[config.mk]
export PLATFORM = ihp-sg13g2
export DESIGN_NAME = snake_engine_flat
export DESIGN_NICKNAME = d
export VERILOG_FILES = /design/src/rtl/snake_pkg.sv /design/src/rtl/snake_if.sv /design/src/rtl/snake_pos_fifo.sv /design/src/rtl/snake_engine.sv /design/src/flat_wrapper.sv
export SDC_FILE = /design/constraint.sdc
export NUM_CORES = 1
export LEC_CHECK = 0
export ABC_AREA = 1
export BUFFER_PORTS_ARGS = -buffer_cell sg13g2_buf_2
export CAP_MARGIN = 25
export CORE_ASPECT_RATIO = 0.5
export CORE_MARGIN = 24
export CORE_UTILIZATION = 50
export CTS_BUF_LIST = sg13g2_buf_4 sg13g2_buf_8
export CTS_CLUSTER_DIAMETER = 150
export DETAILED_ROUTE_END_ITERATION = 8
export MAX_ROUTING_LAYER = Metal4
export PLACE_DENSITY = 0.78
export SLEW_MARGIN = 20
export SYNTH_ARGS = -nofsm -noshare
export SYNTH_HDL_FRONTEND = slang
export SYNTH_HIERARCHICAL = 1
export SYNTH_SLANG_ARGS = --single-unit
[constraint.sdc]
create_clock -name clk -period 2.5 [get_ports clk]
set_input_delay 0 -clock clk [delete_from_list [all_inputs] [get_ports clk]]
set_output_delay 0 -clock clk [all_outputs]
set_load 0.005 [all_outputs]
[src/rtl/snake_pkg.sv]
// Shared types and constants for the snake game engine.
// Board cells are addressed as a packed {y,x} position.
package snake_pkg;

  localparam int BOARD_W = 32;
  localparam int BOARD_H = 16;

  localparam logic [3:0] CELL_EMPTY = 4'd0;
  localparam logic [3:0] CELL_BODY  = 4'd1;
  localparam logic [3:0] CELL_FOOD  = 4'd2;

  typedef enum logic [1:0] {
    DIR_RIGHT = 2'd0,
    DIR_LEFT  = 2'd1,
    DIR_UP    = 2'd2,
    DIR_DOWN  = 2'd3
  } dir_t;

  typedef enum logic [3:0] {
    S_CLEAR,
    S_INIT,
    S_IDLE,
    S_READ,
    S_CHECK,
    S_GROW,
    S_MOVE,
    S_ERASE,
    S_FOOD_RD,
    S_FOOD_CHK,
    S_DEAD
  } state_t;

  typedef struct packed {
    logic [3:0] y;
    logic [4:0] x;
  } pos_t;

  // x^9 + x^5 + 1 Fibonacci step
  function automatic logic [8:0] lfsr_step(
    input logic [8:0] s
  );
    return {s[7:0], s[8] ^ s[4]};
  endfunction

endpackage

[src/rtl/snake_if.sv]
// Board RAM port bundle: write port plus synchronous read port.
// master = game engine, slave = dual-port board RAM.
interface snake_if;
  logic       wr_en;
  logic [4:0] wr_x;
  logic [3:0] wr_y;
  logic [3:0] wr_data;
  logic [4:0] rd_x;
  logic [3:0] rd_y;
  logic [3:0] rd_data;

  modport master (
    output wr_en, wr_x, wr_y, wr_data,
    output rd_x, rd_y,
    input  rd_data
  );

  modport slave (
    input  wr_en, wr_x, wr_y, wr_data,
    input  rd_x, rd_y,
    output rd_data
  );
endinterface

[src/rtl/snake_pos_fifo.sv]
// Body position FIFO: tail at the read side, head is the last push.
// A push while full is accepted only together with a pop.
module snake_pos_fifo
  import snake_pkg::*;
#(
  parameter int DEPTH = 64
) (
  input  logic                       clk,
  input  logic                       rst_n,
  input  logic                       clear,
  input  logic                       push,
  input  logic                       pop,
  input  pos_t                       din,
  output logic                       full,
  output logic                       empty,
  output logic [$clog2(DEPTH):0]     count,
  output pos_t                       head,
  output pos_t                       tail
);

  localparam int AW = $clog2(DEPTH);

  pos_t          mem [DEPTH];
  logic [AW-1:0] wr_ptr;
  logic [AW-1:0] rd_ptr;
  logic          do_push;
  logic          do_pop;

  assign full    = count == (AW+1)'(DEPTH);
  assign empty   = count == '0;
  assign do_pop  = pop && !empty;
  assign do_push = push && (!full || do_pop);
  assign tail    = mem[rd_ptr];

  always_ff @(posedge clk) begin
    if (do_push && !clear)
      mem[wr_ptr] <= din;
  end

  always_ff @(posedge clk or negedge rst_n) begin
    if (!rst_n) begin
      wr_ptr <= '0;
      rd_ptr <= '0;
      count  <= '0;
      head   <= '0;
    end else if (clear) begin
      wr_ptr <= '0;
      rd_ptr <= '0;
      count  <= '0;
    end else begin
      if (do_push) begin
        wr_ptr <= wr_ptr + AW'(1);
        head   <= din;
      end
      if (do_pop)
        rd_ptr <= rd_ptr + AW'(1);
      unique case ({do_push, do_pop})
        2'b10:   count <= count + (AW+1)'(1);
        2'b01:   count <= count - (AW+1)'(1);
        default: count <= count;
      endcase
    end
  end

endmodule

[src/rtl/snake_engine.sv]
// Snake game logic: owns the 32x16 board RAM write port.
// SNAKE_WRAP_EN: head wraps at the edges instead of hitting walls.
module snake_engine
  import snake_pkg::*;
#(
  parameter int         MAX_LEN   = 64,
  parameter logic [8:0] LFSR_SEED = 9'h1A5
) (
  input  logic       clk,
  input  logic       rst_n,
  input  logic       tick,
  input  logic       restart,
  input  logic [1:0] dir,
  snake_if.master    ram,
  output logic       busy,
  output logic       game_over,
  output logic [6:0] length
);

  localparam int CW = $clog2(MAX_LEN) + 1;

  state_t        state;
  dir_t          cur_dir;
  dir_t          eff_dir;
  pos_t          nxt;
  pos_t          nh;
  pos_t          food_pos;
  pos_t          head;
  pos_t          tail;
  pos_t          init_pos;
  pos_t          fifo_din;
  pos_t          wr_pos;
  pos_t          rd_pos;
  logic [3:0]    wr_data_q;
  logic          wr_en_q;
  logic [8:0]    clr_cnt;
  logic [1:0]    init_idx;
  logic [8:0]    lfsr;
  logic          ate;
  logic          early_pop;
  logic          wall;
  logic          push;
  logic          pop;
  logic          full;
  logic          empty;
  logic [CW-1:0] count;

  assign eff_dir  = ((dir ^ cur_dir) == 2'b01) ? cur_dir : dir_t'(dir);
  assign init_pos = '{y: 4'd8, x: 5'd4 + {3'd0, init_idx}};

  always_comb begin
    nh   = head;
    wall = 1'b0;
    unique case (eff_dir)
      DIR_RIGHT: nh.x = head.x + 5'd1;
      DIR_LEFT:  nh.x = head.x - 5'd1;
      DIR_UP:    nh.y = head.y - 4'd1;
      default:   nh.y = head.y + 4'd1;
    endcase
`ifndef SNAKE_WRAP_EN
    unique case (eff_dir)
      DIR_RIGHT: wall = head.x == 5'(BOARD_W - 1);
      DIR_LEFT:  wall = head.x == 5'd0;
      DIR_UP:    wall = head.y == 4'd0;
      default:   wall = head.y == 4'(BOARD_H - 1);
    endcase
`endif
  end

  // At capacity a plain move pops together with its push
  assign push = (state == S_INIT) || (state == S_GROW)
             || (state == S_MOVE);
  assign pop  = !empty && (((state == S_MOVE) && full)
             || ((state == S_ERASE) && !early_pop));
  assign fifo_din = (state == S_INIT) ? init_pos : nxt;

  snake_pos_fifo #(
    .DEPTH (MAX_LEN)
  ) u_fifo (
    .clk   (clk),
    .rst_n (rst_n),
    .clear (restart),
    .push  (push),
    .pop   (pop),
    .din   (fifo_din),
    .full  (full),
    .empty (empty),
    .count (count),
    .head  (head),
    .tail  (tail)
  );

  always_ff @(posedge clk or negedge rst_n) begin
    if (!rst_n)
      lfsr <= LFSR_SEED;
    else
      lfsr <= lfsr_step(lfsr);
  end

  always_ff @(posedge clk or negedge rst_n) begin
    if (!rst_n) begin
      state     <= S_CLEAR;
      cur_dir   <= DIR_RIGHT;
      nxt       <= '0;
      food_pos  <= '0;
      clr_cnt   <= '0;
      init_idx  <= '0;
      ate       <= 1'b0;
      early_pop <= 1'b0;
      wr_en_q   <= 1'b0;
      wr_pos    <= '0;
      wr_data_q <= CELL_EMPTY;
      rd_pos    <= '0;
      busy      <= 1'b1;
      game_over <= 1'b0;
    end else begin
      wr_en_q <= 1'b0;
      if (restart) begin
        state     <= S_CLEAR;
        clr_cnt   <= '0;
        init_idx  <= '0;
        busy      <= 1'b1;
        game_over <= 1'b0;
      end else begin
        unique case (state)
          S_CLEAR: begin
            wr_en_q   <= 1'b1;
            wr_pos    <= clr_cnt;
            wr_data_q <= CELL_EMPTY;
            clr_cnt   <= clr_cnt + 9'd1;
            if (clr_cnt == 9'd511)
              state <= S_INIT;
          end
          S_INIT: begin
            wr_en_q   <= 1'b1;
            wr_pos    <= init_pos;
            wr_data_q <= CELL_BODY;
            init_idx  <= init_idx + 2'd1;
            cur_dir   <= DIR_RIGHT;
            if (init_idx == 2'd2) begin
              state    <= S_FOOD_RD;
              rd_pos   <= lfsr;
              food_pos <= lfsr;
            end
          end
          S_IDLE: begin
            if (tick) begin
              cur_dir <= eff_dir;
              if (wall) begin
                state     <= S_DEAD;
                game_over <= 1'b1;
              end else begin
                state  <= S_READ;
                nxt    <= nh;
                rd_pos <= nh;
                busy   <= 1'b1;
              end
            end
          end
          S_READ: state <= S_CHECK;
          S_CHECK: begin
            if (ram.rd_data == CELL_BODY) begin
              state     <= S_DEAD;
              game_over <= 1'b1;
              busy      <= 1'b0;
            end else begin
              wr_en_q   <= 1'b1;
              wr_pos    <= nxt;
              wr_data_q <= CELL_BODY;
              ate       <= ram.rd_data == CELL_FOOD;
              if (ram.rd_data == CELL_FOOD && !full)
                state <= S_GROW;
              else
                state <= S_MOVE;
            end
          end
          S_GROW: begin
            state    <= S_FOOD_RD;
            rd_pos   <= lfsr;
            food_pos <= lfsr;
          end
          S_MOVE: begin
            wr_en_q   <= 1'b1;
            wr_pos    <= tail;
            wr_data_q <= CELL_EMPTY;
            early_pop <= full;
            state     <= S_ERASE;
          end
          S_ERASE: begin
            if (ate) begin
              state    <= S_FOOD_RD;
              rd_pos   <= lfsr;
              food_pos <= lfsr;
            end else begin
              state <= S_IDLE;
              busy  <= 1'b0;
            end
          end
          S_FOOD_RD: state <= S_FOOD_CHK;
          S_FOOD_CHK: begin
            // last INIT body write lands on the same edge as the read
            if (ram.rd_data == CELL_EMPTY && food_pos != head) begin
              wr_en_q   <= 1'b1;
              wr_pos    <= food_pos;
              wr_data_q <= CELL_FOOD;
              state     <= S_IDLE;
              busy      <= 1'b0;
            end else begin
              state    <= S_FOOD_RD;
              rd_pos   <= lfsr;
              food_pos <= lfsr;
            end
          end
          S_DEAD: state <= S_DEAD;
          default: state <= S_CLEAR;
        endcase
      end
    end
  end

  assign ram.wr_en   = wr_en_q;
  assign ram.wr_x    = wr_pos.x;
  assign ram.wr_y    = wr_pos.y;
  assign ram.wr_data = wr_data_q;
  assign ram.rd_x    = rd_pos.x;
  assign ram.rd_y    = rd_pos.y;
  assign length      = 7'(count);

endmodule

[src/flat_wrapper.sv]
// flat-port wrapper written by rule: the top's interface ports become plain ports
module snake_engine_flat import snake_pkg::*;
#(
  parameter int         MAX_LEN   = 64,
  parameter logic [8:0] LFSR_SEED = 9'h1A5
)
  (clk, rst_n, tick, restart, dir, busy, game_over, length, ram_wr_en, ram_wr_x, ram_wr_y, ram_wr_data, ram_rd_x, ram_rd_y, ram_rd_data);
  snake_if ram_i ();
  input  logic clk;
  input  logic rst_n;
  input  logic tick;
  input  logic restart;
  input  logic [1:0] dir;
  output logic busy;
  output logic game_over;
  output logic [6:0] length;
  output wire logic [$bits(ram_i.wr_en)-1:0] ram_wr_en;
  output wire logic [$bits(ram_i.wr_x)-1:0] ram_wr_x;
  output wire logic [$bits(ram_i.wr_y)-1:0] ram_wr_y;
  output wire logic [$bits(ram_i.wr_data)-1:0] ram_wr_data;
  output wire logic [$bits(ram_i.rd_x)-1:0] ram_rd_x;
  output wire logic [$bits(ram_i.rd_y)-1:0] ram_rd_y;
  input wire logic [$bits(ram_i.rd_data)-1:0] ram_rd_data;
  assign ram_wr_en = ram_i.wr_en;
  assign ram_wr_x = ram_i.wr_x;
  assign ram_wr_y = ram_i.wr_y;
  assign ram_wr_data = ram_i.wr_data;
  assign ram_rd_x = ram_i.rd_x;
  assign ram_rd_y = ram_i.rd_y;
  assign ram_i.rd_data = ram_rd_data;
  snake_engine #(.MAX_LEN(MAX_LEN), .LFSR_SEED(LFSR_SEED)) u_core (.clk(clk), .rst_n(rst_n), .tick(tick), .restart(restart), .dir(dir), .ram(ram_i), .busy(busy), .game_over(game_over), .length(length));
endmodule
### Yosys cells after proc, flatten, opt, wreduce, memory -nomap -nowiden

Memory sizes are Yosys's and may differ from the RTL's.
Index checks and enable logic that the tools add are counted.
Widths: inputs -> output; s select.

| storage, ports and cells | value |
|---|---|
| flip-flop bits (word level) | 99 |
| bits in writable memories | 576 |
| input port bits | 10 |
| output and inout bits | 32 |
| word-level logic and storage cells | 186 |
| memories kept | 1 |

| operators by class | value |
|---|---|
| add/subtract/negate cells | 11 |
| equality and inequality tests | 38 |
| multiplexer cells | 58 |
| bitwise gates (word level) | 5 |
| reduce and logical (&&, ||, !) cells | 49 |

Memories:

| memory | words | bits a word | read ports | clocked after Yosys merged registers in | wr ports | line | source |
|---|---|---|---|---|---|---|---|
| u_core.u_fifo.mem | 64 | 9 | 1 | 0 | 1 | snake_pos_fifo.sv:23 | `pos_t mem [DEPTH];` |

Operator list:

| cell | count |
|---|---|
| $mux 9 | 10 |
| $pmux 9 s5 | 2 |
| $pmux 4 s11 | 1 |
| $mux 4 | 10 |
| $pmux 9 s4 | 1 |
| $mux 6 | 4 |
| $eq 4x3->1 const B | 4 |
| $eq 4x4->1 const B | 4 |
| $pmux 4 s4 | 1 |
| $reduce_and 4->1 | 4 |
| $mux 1 | 15 |
| $reduce_bool 5->1 | 3 |
| $pmux 7 s2 | 1 |
| $add 6x1->6 const B | 2 |
| $eq 4x2->1 const B | 3 |
| $logic_not 4->1 | 3 |
| $ne 3x2->1 const B | 4 |
| $ne 3x3->1 const B | 4 |
| $mux 2 | 5 |
| $ne 2x2->1 const B | 5 |
| $pmux 5 s2 | 1 |
| $reduce_bool 2->1 | 5 |
| $add 9x1->9 const B | 1 |
| $eq 9x9->1 const B | 1 |
| 39 further kinds | 67 |

### Longest topological paths before layout

Gate-level depths: netlist of the first run.

| depth | value |
|---|---|
| word-level depth | 10 |
| gate-level depth with buffers | 20 |
| mapped depth without buffers | 18 |

### Cells and area by module

Netlist of the first run, hierarchy kept.

Modules (own cells, without submodules):

| module | times used | cells an instance | area each (µm²) | sequential area each (µm²) |
|---|---|---|---|---|
| snake_pos_fifo | 1 | 3227 | 52874.2 | 29589.2 |
| snake_engine | 1 | 487 | 7271.9 | 3380.2 |

### Worst setup path after synthesis of the first run

No wires, ideal clock.

| timing path | value |
|---|---|
| path type | reg-to-reg |
| from | reg u_core.state[2] |
| to | reg u_core.u_fifo.count[6] |
| setup time | 0.119 ns |
| arrival | 1.776 ns |
| data required time | 2.381 ns |
| setup slack | 0.605 ns |
| stages on the path, launching flop included | 20 |
| buffers on the path | 3 |
| clock period less this slack | 1.895 ns |
| path through | dfrbpq_1 > inv_2 > nor2_1 > nand2_1 > inv_1 > buf_1 > nand2_1 > a21oi_1 > nor2b_2 > buf_8 > nand2_2 > buf_8 > nand2_1 > nand2_2 > nor3_2 > nand3_1 > nand2_2 > nand2_2 > nand2_2 > nor2b_2 |

| on the way | value |
|---|---|
| longest elaborated chain between the ends | 10 |
| elaborated cells on any way between the ends | 18 |
| classes of those cells | 6 x eq/ne; 2 x mux; 10 x reduce/logical |

RTL lines:

| what | line | source |
|---|---|---|
| from (decl) | snake_engine.sv:22 | `state_t state;` |
| from (signal assigned) | snake_engine.sv:102 | `state <= S_CLEAR;` |
| from (signal assigned) | snake_engine.sv:119 | `state <= S_CLEAR;` |
| from (signal assigned) | snake_engine.sv:132 | `state <= S_INIT;` |
| $eq 4x3->1 (on tied branches) | snake_engine.sv:73, snake_engine.sv:74 |  |
| $logic_and 1x1->1 (on tied branches) | snake_engine.sv:73, snake_engine.sv:74 |  |
| $logic_or 1x1->1 * | snake_engine.sv:74 | `\|\| ((state == S_ERASE) && !early_pop));` |
| $logic_and 1x1->1 * | snake_engine.sv:73 | `assign pop = !empty && (((state == S_MOVE) && full)` |
| named net u_core.pop | snake_engine.sv:43 | `logic pop;` |
| $logic_and 1x1->1 * | snake_pos_fifo.sv:31 | `assign do_pop = pop && !empty;` |
| $logic_or 1x1->1 | snake_pos_fifo.sv:32 | `assign do_push = push && (!full \|\| do_pop);` |
| $logic_and 1x1->1 | snake_pos_fifo.sv:32 |  |
| $eq 2x1->1 / $eq 2x2->1 (equally long branches) | snake_pos_fifo.sv:57 | `unique case ({do_push, do_pop})` |
| $pmux 7 s2 | snake_pos_fifo.sv:57 |  |
| $mux 7 | snake_pos_fifo.sv:46 | `end else if (clear) begin` |
| to (signal assigned) | snake_pos_fifo.sv:58 | `2'b10: count <= count + (AW+1)'(1);` |
| to (signal assigned) | snake_pos_fifo.sv:59 | `2'b01: count <= count - (AW+1)'(1);` |
| to (signal assigned) | snake_pos_fifo.sv:60 | `default: count <= count;` |
| to (decl) | snake_pos_fifo.sv:16 | `output logic [$clog2(DEPTH):0] count,` |

The timed path passes the listed nets; every way through them passes the cells marked *.
A chain may end at the register's enable or synchronous reset.

### Worst setup path in the final report of the first run

| timing path | value |
|---|---|
| from | reg u_core.state[2] |
| to | mem u_core/u_fifo/mem[6][4] (netlist name) |

| on the way | value |
|---|---|
| longest elaborated chain between the ends | 10 |
| elaborated cells on any way between the ends | 17 |
| classes of those cells | 4 x eq/ne; 3 x mux; 10 x reduce/logical |

RTL lines:

| what | line | source |
|---|---|---|
| $eq 4x3->1 (on tied branches) | snake_engine.sv:73, snake_engine.sv:74 |  |
| $logic_and 1x1->1 (on tied branches) | snake_engine.sv:73, snake_engine.sv:74 |  |
| $logic_or 1x1->1 * | snake_engine.sv:74 |  |
| $logic_and 1x1->1 * | snake_engine.sv:73 |  |
| named net u_core.pop | snake_engine.sv:43 |  |
| $logic_and 1x1->1 * | snake_pos_fifo.sv:31 |  |
| $logic_or 1x1->1 * | snake_pos_fifo.sv:32 |  |
| $logic_and 1x1->1 * | snake_pos_fifo.sv:32 |  |
| $logic_and 1x1->1 * | snake_pos_fifo.sv:36 | `if (do_push && !clear)` |
| $mux 1 * | snake_pos_fifo.sv:36 |  |
| $mux 1 (not written as such) * | snake_pos_fifo.sv:37 | `mem[wr_ptr] <= din;` |
| to (decl) | snake_pos_fifo.sv:23 |  |

Marks and branches as above.

==> results of run 1 <==
[sequential cells by signal, indices dropped and copies added, names as in the netlist, 5 cells and up]
name,count
u_core/ram.rd_x,5
u_core/clr_cnt,9
u_core/u_fifo/count,7
u_core/u_fifo/mem,576
u_core/ram.wr_x,5
u_core/u_fifo/head,9
u_core/lfsr,9
u_core/u_fifo/wr_ptr,6
u_core/food_pos,9
u_core/nxt,9
u_core/u_fifo/rd_ptr,6
[cell usage after synthesis, drive strengths merged, types with 18 or more instances]
master	number
nand2	871
o21ai	726
dfrbpq	673
buf	349
a21oi	208
inv	166
nand3	164
nor2	158
nand2b	100
a22oi	82
nor3	62
a221oi	29
nor2b	27
nand4	18
[where the power goes]
group / internal, mW / total, mW / switching [mW]
sequential: 15.1 / 15.4 / 0.254
combinational: 0.734 / 2.49 / 1.76
clock: 3.33 / 6.08 / 2.75
[metrics by stage]
stage	hold WS [ns]	setup slack [ns]
2_1_floorplan	0.0970	0.605
3_3_place_gp	0.197	0.170
3_5_place_dp	0.206	0.0780
4_1_cts	0.00542	0.0593
5_1_grt	0.0205	-0.0657
6_report	0.0702	0.137
[worst min-delay path by stage]
stage,start,endpoint,slack [ns],depth (start not counted)
global placement,u_core/lfsr[3],u_core/lfsr[4],0.20,0
CTS,ram_rd_data[3],u_core/state[1],0.005,7
finish,ram_rd_data[3],u_core/state[1],0.07,7
floorplan,rst_n,u_core/ate,0.1,0
detailed placement,u_core/lfsr[3],u_core/lfsr[4],0.21,0
global route,ram_rd_data[3],u_core/state[1],0.02,7
[layout make-up]
| cell class | instances | area (um2) |
|---|---|---|
| clock buffers | 113 | 2670 |
| clock inverters | 2 | 23.6 |
| fillers | 6347 | 50600 |
| inverters | 166 | 958 |
| multi-input cells | 2524 | 22100 |
| flip-flops and latches | 673 | 33000 |
| tie cells | 578 | 4190 |
| repair buffers | 583 | 5050 |
[tightest hold or removal path, delay by kind of cell]
kind	cells	cell delay, ns
buffers and inverters	1	0.06
AND/OR/NAND/NOR	5	0.24
AO/OA/AOI/OAI	1	0.07
[cells by family after synthesis]
| kind of cell | synth area share |
|---|---|
| AND/OR/NAND/NOR | 0.189 |
| AO/OA/AOI/OAI | 0.166 |
| flip-flops | 0.548 |
| buffers and inverters | 0.0862 |
| XOR/XNOR | 0.00555 |
| multiplexers | 0.00513 |
| other | 0.000241 |
[per-layer routing]
layer | global-route usage | vias up | share of wire | routed length (um)
Metal3 | 0.186 | 1121 | 0.47 | 63300
Metal1 | - | 14205 | - | -
Metal2 | 0.254 | 13409 | 0.48 | 64300
Metal4 | 0.00135 | 0 | 0.054 | 7310
Metal5 | - | - | 0 | 0
[what timing repair did]
action                                 CTS  global route
setup endpoints to repair                0           366
resized for setup                        0            42
setup buffers                            0             5
hold buffers                            12             0
endpoints found under the hold margin   18             0
==> results.py, run 1 <==
metrics = {
    "worst_setup_path": {
        "critical_path.top_delay_family": "simple AND/OR/NAND/NOR gates",
        "criticalPathCategory": "reg2reg",
        "slowest_delay_ns": 0.28,
        "reg2reg_slack_ns": 0.14,
        "worst_ep_arrival_time_ns": 2.60,
        "cp_num_buf_inv": 6,
        "cp.depth": 17,
        "critPathLaunch": "u_core/state[2]",
        "timing.critical_path.fanout_max": 8,
        "setup.worst_path.start_class": "register",
        "worst_r2r_path_depth": 17,
        "slowest_stage_cell_cp": "nand2_1",
        "end_kind": "register",
        "reg2reg_from": "u_core/state[2]",
        "path_common_cell": "nand2_1",
        "worstPathRequired_ns": 2.74,
        "worstPathCellList": "inv_2 -> nor2_1 -> nand2_1 -> inv_1 -> nand2_1 -> a21oi_1 -> nand2b_1 -> nand2_2 -> nor2_2 -> inv_4 -> nor2_2 -> inv_4 -> nor2b_1 -> buf_2 -> nand2_1 -> buf_1 -> o21ai_1",
        "rr_endpoint": "u_core/u_fifo/mem[6][4]",
        "critical_path.endpoint": "u_core/u_fifo/mem[6][4]",
    },
    "routing": {
        "routed_wirelength_um": 135000,
        "remaining_antenna_violation_count": 0,
        "detail_route.iter0.violations": 2242,
        "via_per_inst": 6.19,
        "router_iterations_before_antenna_repair": 5,
        "drt-wirelength-per-cell_um": 29.1,
        "detail_route.drc_violations": 0,
        "routed_via_count": 28735,
    },
    "logic_synthesis": {
        "synth_top_cell_by_area": "dfrbpq_1",
        "synthCells": 3714,
        "ys_top_cells_by_area": "dfrbpq_1 (55%), o21ai_1 (11%), nand2_1 (10%)",
        "synth_seq_area_share": 0.548,
        "synthesis.area_mm2": 0.0601,
        "synth.lib_cells_used.distinct": 40,
        "synth_largest_type_area_fraction": 0.548,
        "postSynth.topFlopCell": "dfrbpq_1",
        "yosysWarningCount": 5,
        "ys_ff_latch": 673,
        "postSynthAreaPerCell_um2": 16.2,
    },
    "placement": {
        "dp_cells": 4507,
        "dp_hpwl_um": 103000,
        "port_buffers": 39,
        "gp_congestion": 0.630,
        "area_after_detailed_placement_mm2": 0.0649,
    },
    "global_route": {
        "grt_overflow": 0,
        "global_route_wire_length_before_repair_um": 204000,
        "grt_usage": 0.150,
        "antenna_violations_before_repair": 0,
        "via_count_of_the_first_global_routing_pass": 28254,
        "maximum_number_of_pins_on_one_net_before_global_route_repair": 17,
    },
    "floorplanning": {
        "num_rows": 64,
        "initial_utilization": 0.507,
        "chipHeight_um": 293,
        "floorplan.tapcells": 0,
        "die_x_um": 539,
        "num_io_pins": 42,
        "core_mm2": 0.119,
        "die_area_mm2": 0.158,
    },
    "flow_run": {
        "max_cap_viols": 0,
    },
    "cells_and_area": {
        "area_growth_syn_to_layout_pct": 13.0,
        "drive_above_1_share": 0.0869,
        "fin_util": 0.573,
        "most_frequent_standard_cell_in_the_layout_excluding_fill_and_tap_cells": "nand2_1",
        "mostFrequentLayoutCells": "nand2_1 (811), o21ai_1 (726), dfrbpq_1 (673)",
        "final_design_area_no_fill_mm2": 0.0680,
        "fin_cells": 4639,
        "nNetsFinal": 4638,
        "num_antenna_cells": 0,
    },
    "cts": {
        "numCtsBuffers": 102,
        "clock_latency_on_the_worst_skew_pair_ns": 0.38,
        "clk_root_buffer_cell": "buf_8",
        "clock_tree_from_tritoncts": "done",
        "clk_pin_slew_worst_paths_ns": 0.03,
        "cts_num_sinks": 673,
        "cts-root-to-sink-buffers": 3,
        "cts.htree.levels": 4,
    },
    "sta": {
        "timing_max_transition_violations_final": 0,
        "grt_setup_unrepaired": "yes",
        "skew_ns": 0.00948,
        "pin_slew_with_the_least_headroom_to_its_limit_ns": 0.700,
        "maxClockFrequency_mhz": 423,
        "fin_crit_ns": 2.36,
        "final_hold_viol_count": 0,
        "period_share": 0.945,
        "drv_fanout": 1,
        "slew_headroom": 0.721,
        "setup_tns_ns": 0,
        "finalSetupViolCount": 0,
    },
    "power": {
        "cellPowerDensity_mw_per_mm2": 353,
        "finalPower_mw": 24.0,
        "power.leakage_nw": 3490,
        "highest_ir_drop_seen_on_vdd_mv": 15.2,
    },
    "run_status": {
        "status": "finished with violations",
        "violated_checks": "fanout limit",
    },
    "hold_path": {
        "min_path_type": "in2reg",
    },
}
Power figures use the tool's default switching activity.
==> inputs of run 2 (changes only) <==
==> constraint.sdc (replaced) <==
create_clock -name clk -period 2.5 [get_ports clk]
set_input_delay 0.125 -clock clk [delete_from_list [all_inputs] [get_ports clk]]
set_output_delay 0.125 -clock clk [all_outputs]
set_load 0.005 [all_outputs]
==> run 2 against run 1 <==
  * Combinational power hardly changed
  * Die area stayed put
  * Via count rose by 1.2%
  * Clock power hardly changed
  * Global-route usage fell by 0.074 points
  * Register-to-register slack lost 0.095 ns
  * The flow still finishes with violations (fanout limit)
==> results.py, run 2 (same netlist as run 1, synthesis figures left out) <==
metrics = {
    "routing": {
        "router_iterations_before_antenna_repair": 7,
        "wl_metal2_um": 63700,
        "dr.max_layer_used": "Metal4",
        "detail_route.iter0.violations": 2086,
        "metal4_wirelength_um": 8310,
        "remaining_antenna_violation_count": 0,
        "routed_wirelength_um": 136000,
        "routed_via_count": 29066,
        "drt-wirelength-per-cell_um": 29.3,
        "detail_route.drc_violations": 0,
        "via_per_inst": 6.29,
        "route.metal3.wl_um": 63500,
    },
    "cts": {
        "clock_latency_on_the_worst_skew_pair_ns": 0.38,
        "clock_tree_from_tritoncts": "done",
        "cts.htree.levels": 4,
        "cts-root-to-sink-buffers": 3,
        "numCtsBuffers": 102,
        "clk_pin_slew_worst_paths_ns": 0.04,
        "clk_root_buffer_cell": "buf_8",
        "cts_num_sinks": 673,
    },
    "power": {
        "power.leakage_nw": 3510,
        "finalPower_mw": 23.9,
        "cellPowerDensity_mw_per_mm2": 353,
        "highest_ir_drop_seen_on_vdd_mv": 8.72,
    },
    "sta": {
        "period_share": 0.983,
        "drv_fanout": 1,
        "grt_setup_unrepaired": "yes",
        "slew_headroom": 0.675,
        "fin_crit_ns": 2.46,
        "maxClockFrequency_mhz": 407,
        "finalSetupViolCount": 0,
        "skew_ns": 0.0144,
        "final_hold_viol_count": 0,
        "pin_slew_with_the_least_headroom_to_its_limit_ns": 0.815,
        "timing_max_transition_violations_final": 0,
    },
    "global_route": {
        "via_count_of_the_first_global_routing_pass": 28221,
        "grt_overflow": 0,
        "global_route_wire_length_before_repair_um": 204000,
        "grt_usage": 0.149,
        "maximum_number_of_pins_on_one_net_before_global_route_repair": 17,
        "antenna_violations_before_repair": 0,
    },
    "worst_setup_path": {
        "worst_ep_arrival_time_ns": 2.70,
        "timing.critical_path.fanout_max": 7,
        "end_kind": "register",
        "reg2reg_slack_ns": 0.04,
        "worstPathRequired_ns": 2.74,
        "criticalPathCategory": "reg2reg",
        "setup.worst_path.start_class": "register",
    },
    "floorplanning": {
        "floorplan.tapcells": 0,
        "initial_utilization": 0.507,
        "num_rows": 64,
        "num_io_pins": 42,
        "chipHeight_um": 293,
        "die_x_um": 539,
        "die_area_mm2": 0.158,
        "core_mm2": 0.119,
    },
    "placement": {
        "port_buffers": 39,
        "dp_cells": 4494,
        "dp_hpwl_um": 104000,
        "gp_congestion": 0.635,
    },
    "run_status": {
        "status": "finished with violations",
        "violated_checks": "fanout limit",
    },
    "cells_and_area": {
        "fin_util": 0.571,
        "largest_register_ffs": 576,
        "area_growth_syn_to_layout_pct": 12.6,
        "drive_above_1_share": 0.0876,
        "largest-register": "u_core/u_fifo/mem",
        "most_frequent_standard_cell_in_the_layout_excluding_fill_and_tap_cells": "nand2_1",
        "fill_cells": 6275,
        "num_antenna_cells": 0,
        "fin_cells": 4623,
        "nNetsFinal": 4622,
        "mostFrequentLayoutCells": "nand2_1 (807), o21ai_1 (726), dfrbpq_1 (673)",
    },
    "flow_run": {
        "max_cap_viols": 0,
    },
    "hold_path": {
        "min_path_type": "in2reg",
    },
}
==> run 2: cell types whose count changed in the layout (fill, tap and decap cells not counted), sizes merged <==
cell,before,now
buf,684,677
dlygate4sd3,12,3
==> run 2: final timing paths <==
kind,from,end,depth (start not counted)
setup / recovery,u_core/state[2],u_core/u_fifo/mem[28][2],17
hold / removal,tick,u_core/nxt[6],4
setup reg to reg,u_core/state[2],u_core/u_fifo/mem[28][2],17
hold reg to reg,u_core/lfsr[3],u_core/lfsr[4],0
max in group asynchronous,rst_n,u_core/u_fifo/rd_ptr[0],5
min in group asynchronous,rst_n,u_core/busy,2
==> run 2: timing repair <==
| action | in CTS | in global routing |
|---|---|---|
| setup endpoints to repair | 1 | 387 |
| gates resized for setup | 1 | 47 |
| setup buffers | 0 | 11 |
| hold buffers | 3 | 0 |
| endpoints found under the hold margin | 6 | 0 |
| pin swaps | 0 | 1 |
==> run 2: area by class of cell <==
class,instances,area [um2],area share
Clock inverter,2,23.6,0.000348
Tie cell,578,4190,0.0619
Inverter,166,958,0.0141
Multi-Input combinational cell,2524,22100,0.326
Sequential cell,673,33000,0.487
Timing Repair Buffer,567,4810,0.0710
Clock buffer,113,2670,0.0393
==> run 2: metrics by stage <==
stage	setup slack [ns]	hold slack, ns	setup TNS, ns	area (um2)
floorplan	0.605	0.193	0	64300
detailed placement	0.0365	0.197	0	64800
CTS	0.0141	0.0120	0	67500
global placement	0.170	0.196	0	64800
global route	-0.117	0.0140	-2.56	67700
finish	0.0414	0.0626	0	67700
==> run 2: metal layers <==
layer,global-route usage,vias up
Metal1,-,14170
Metal2,0.252,13647
Metal3,0.184,1249
Metal4,0.00305,0
Metal5,-,-
==> run 2: report_power, final <==
| group | switching, mW | internal (mW) |
|---|---|---|
| clock | 2.74 | 3.33 |
| combinational | 1.74 | 0.728 |
| sequential | 0.260 | 15.1 |
| total | 4.74 | 19.2 |
==> run 2: worst max-delay path, cell delays in order (launching register included) <==
cell and delay (ns):
dfrbpq_1 0.23, inv_2 0.06, nor2_1 0.12, nand2_1 0.16, inv_1 0.08, nand2_1 0.07
a21oi_1 0.11, nand2b_1 0.10, nand2_2 0.12, nor2_2 0.17, inv_4 0.06, nor2_2 0.09
inv_4 0.04, nor2_1 0.09, buf_2 0.20, nand2_1 0.33, buf_1 0.19, o21ai_1 0.10
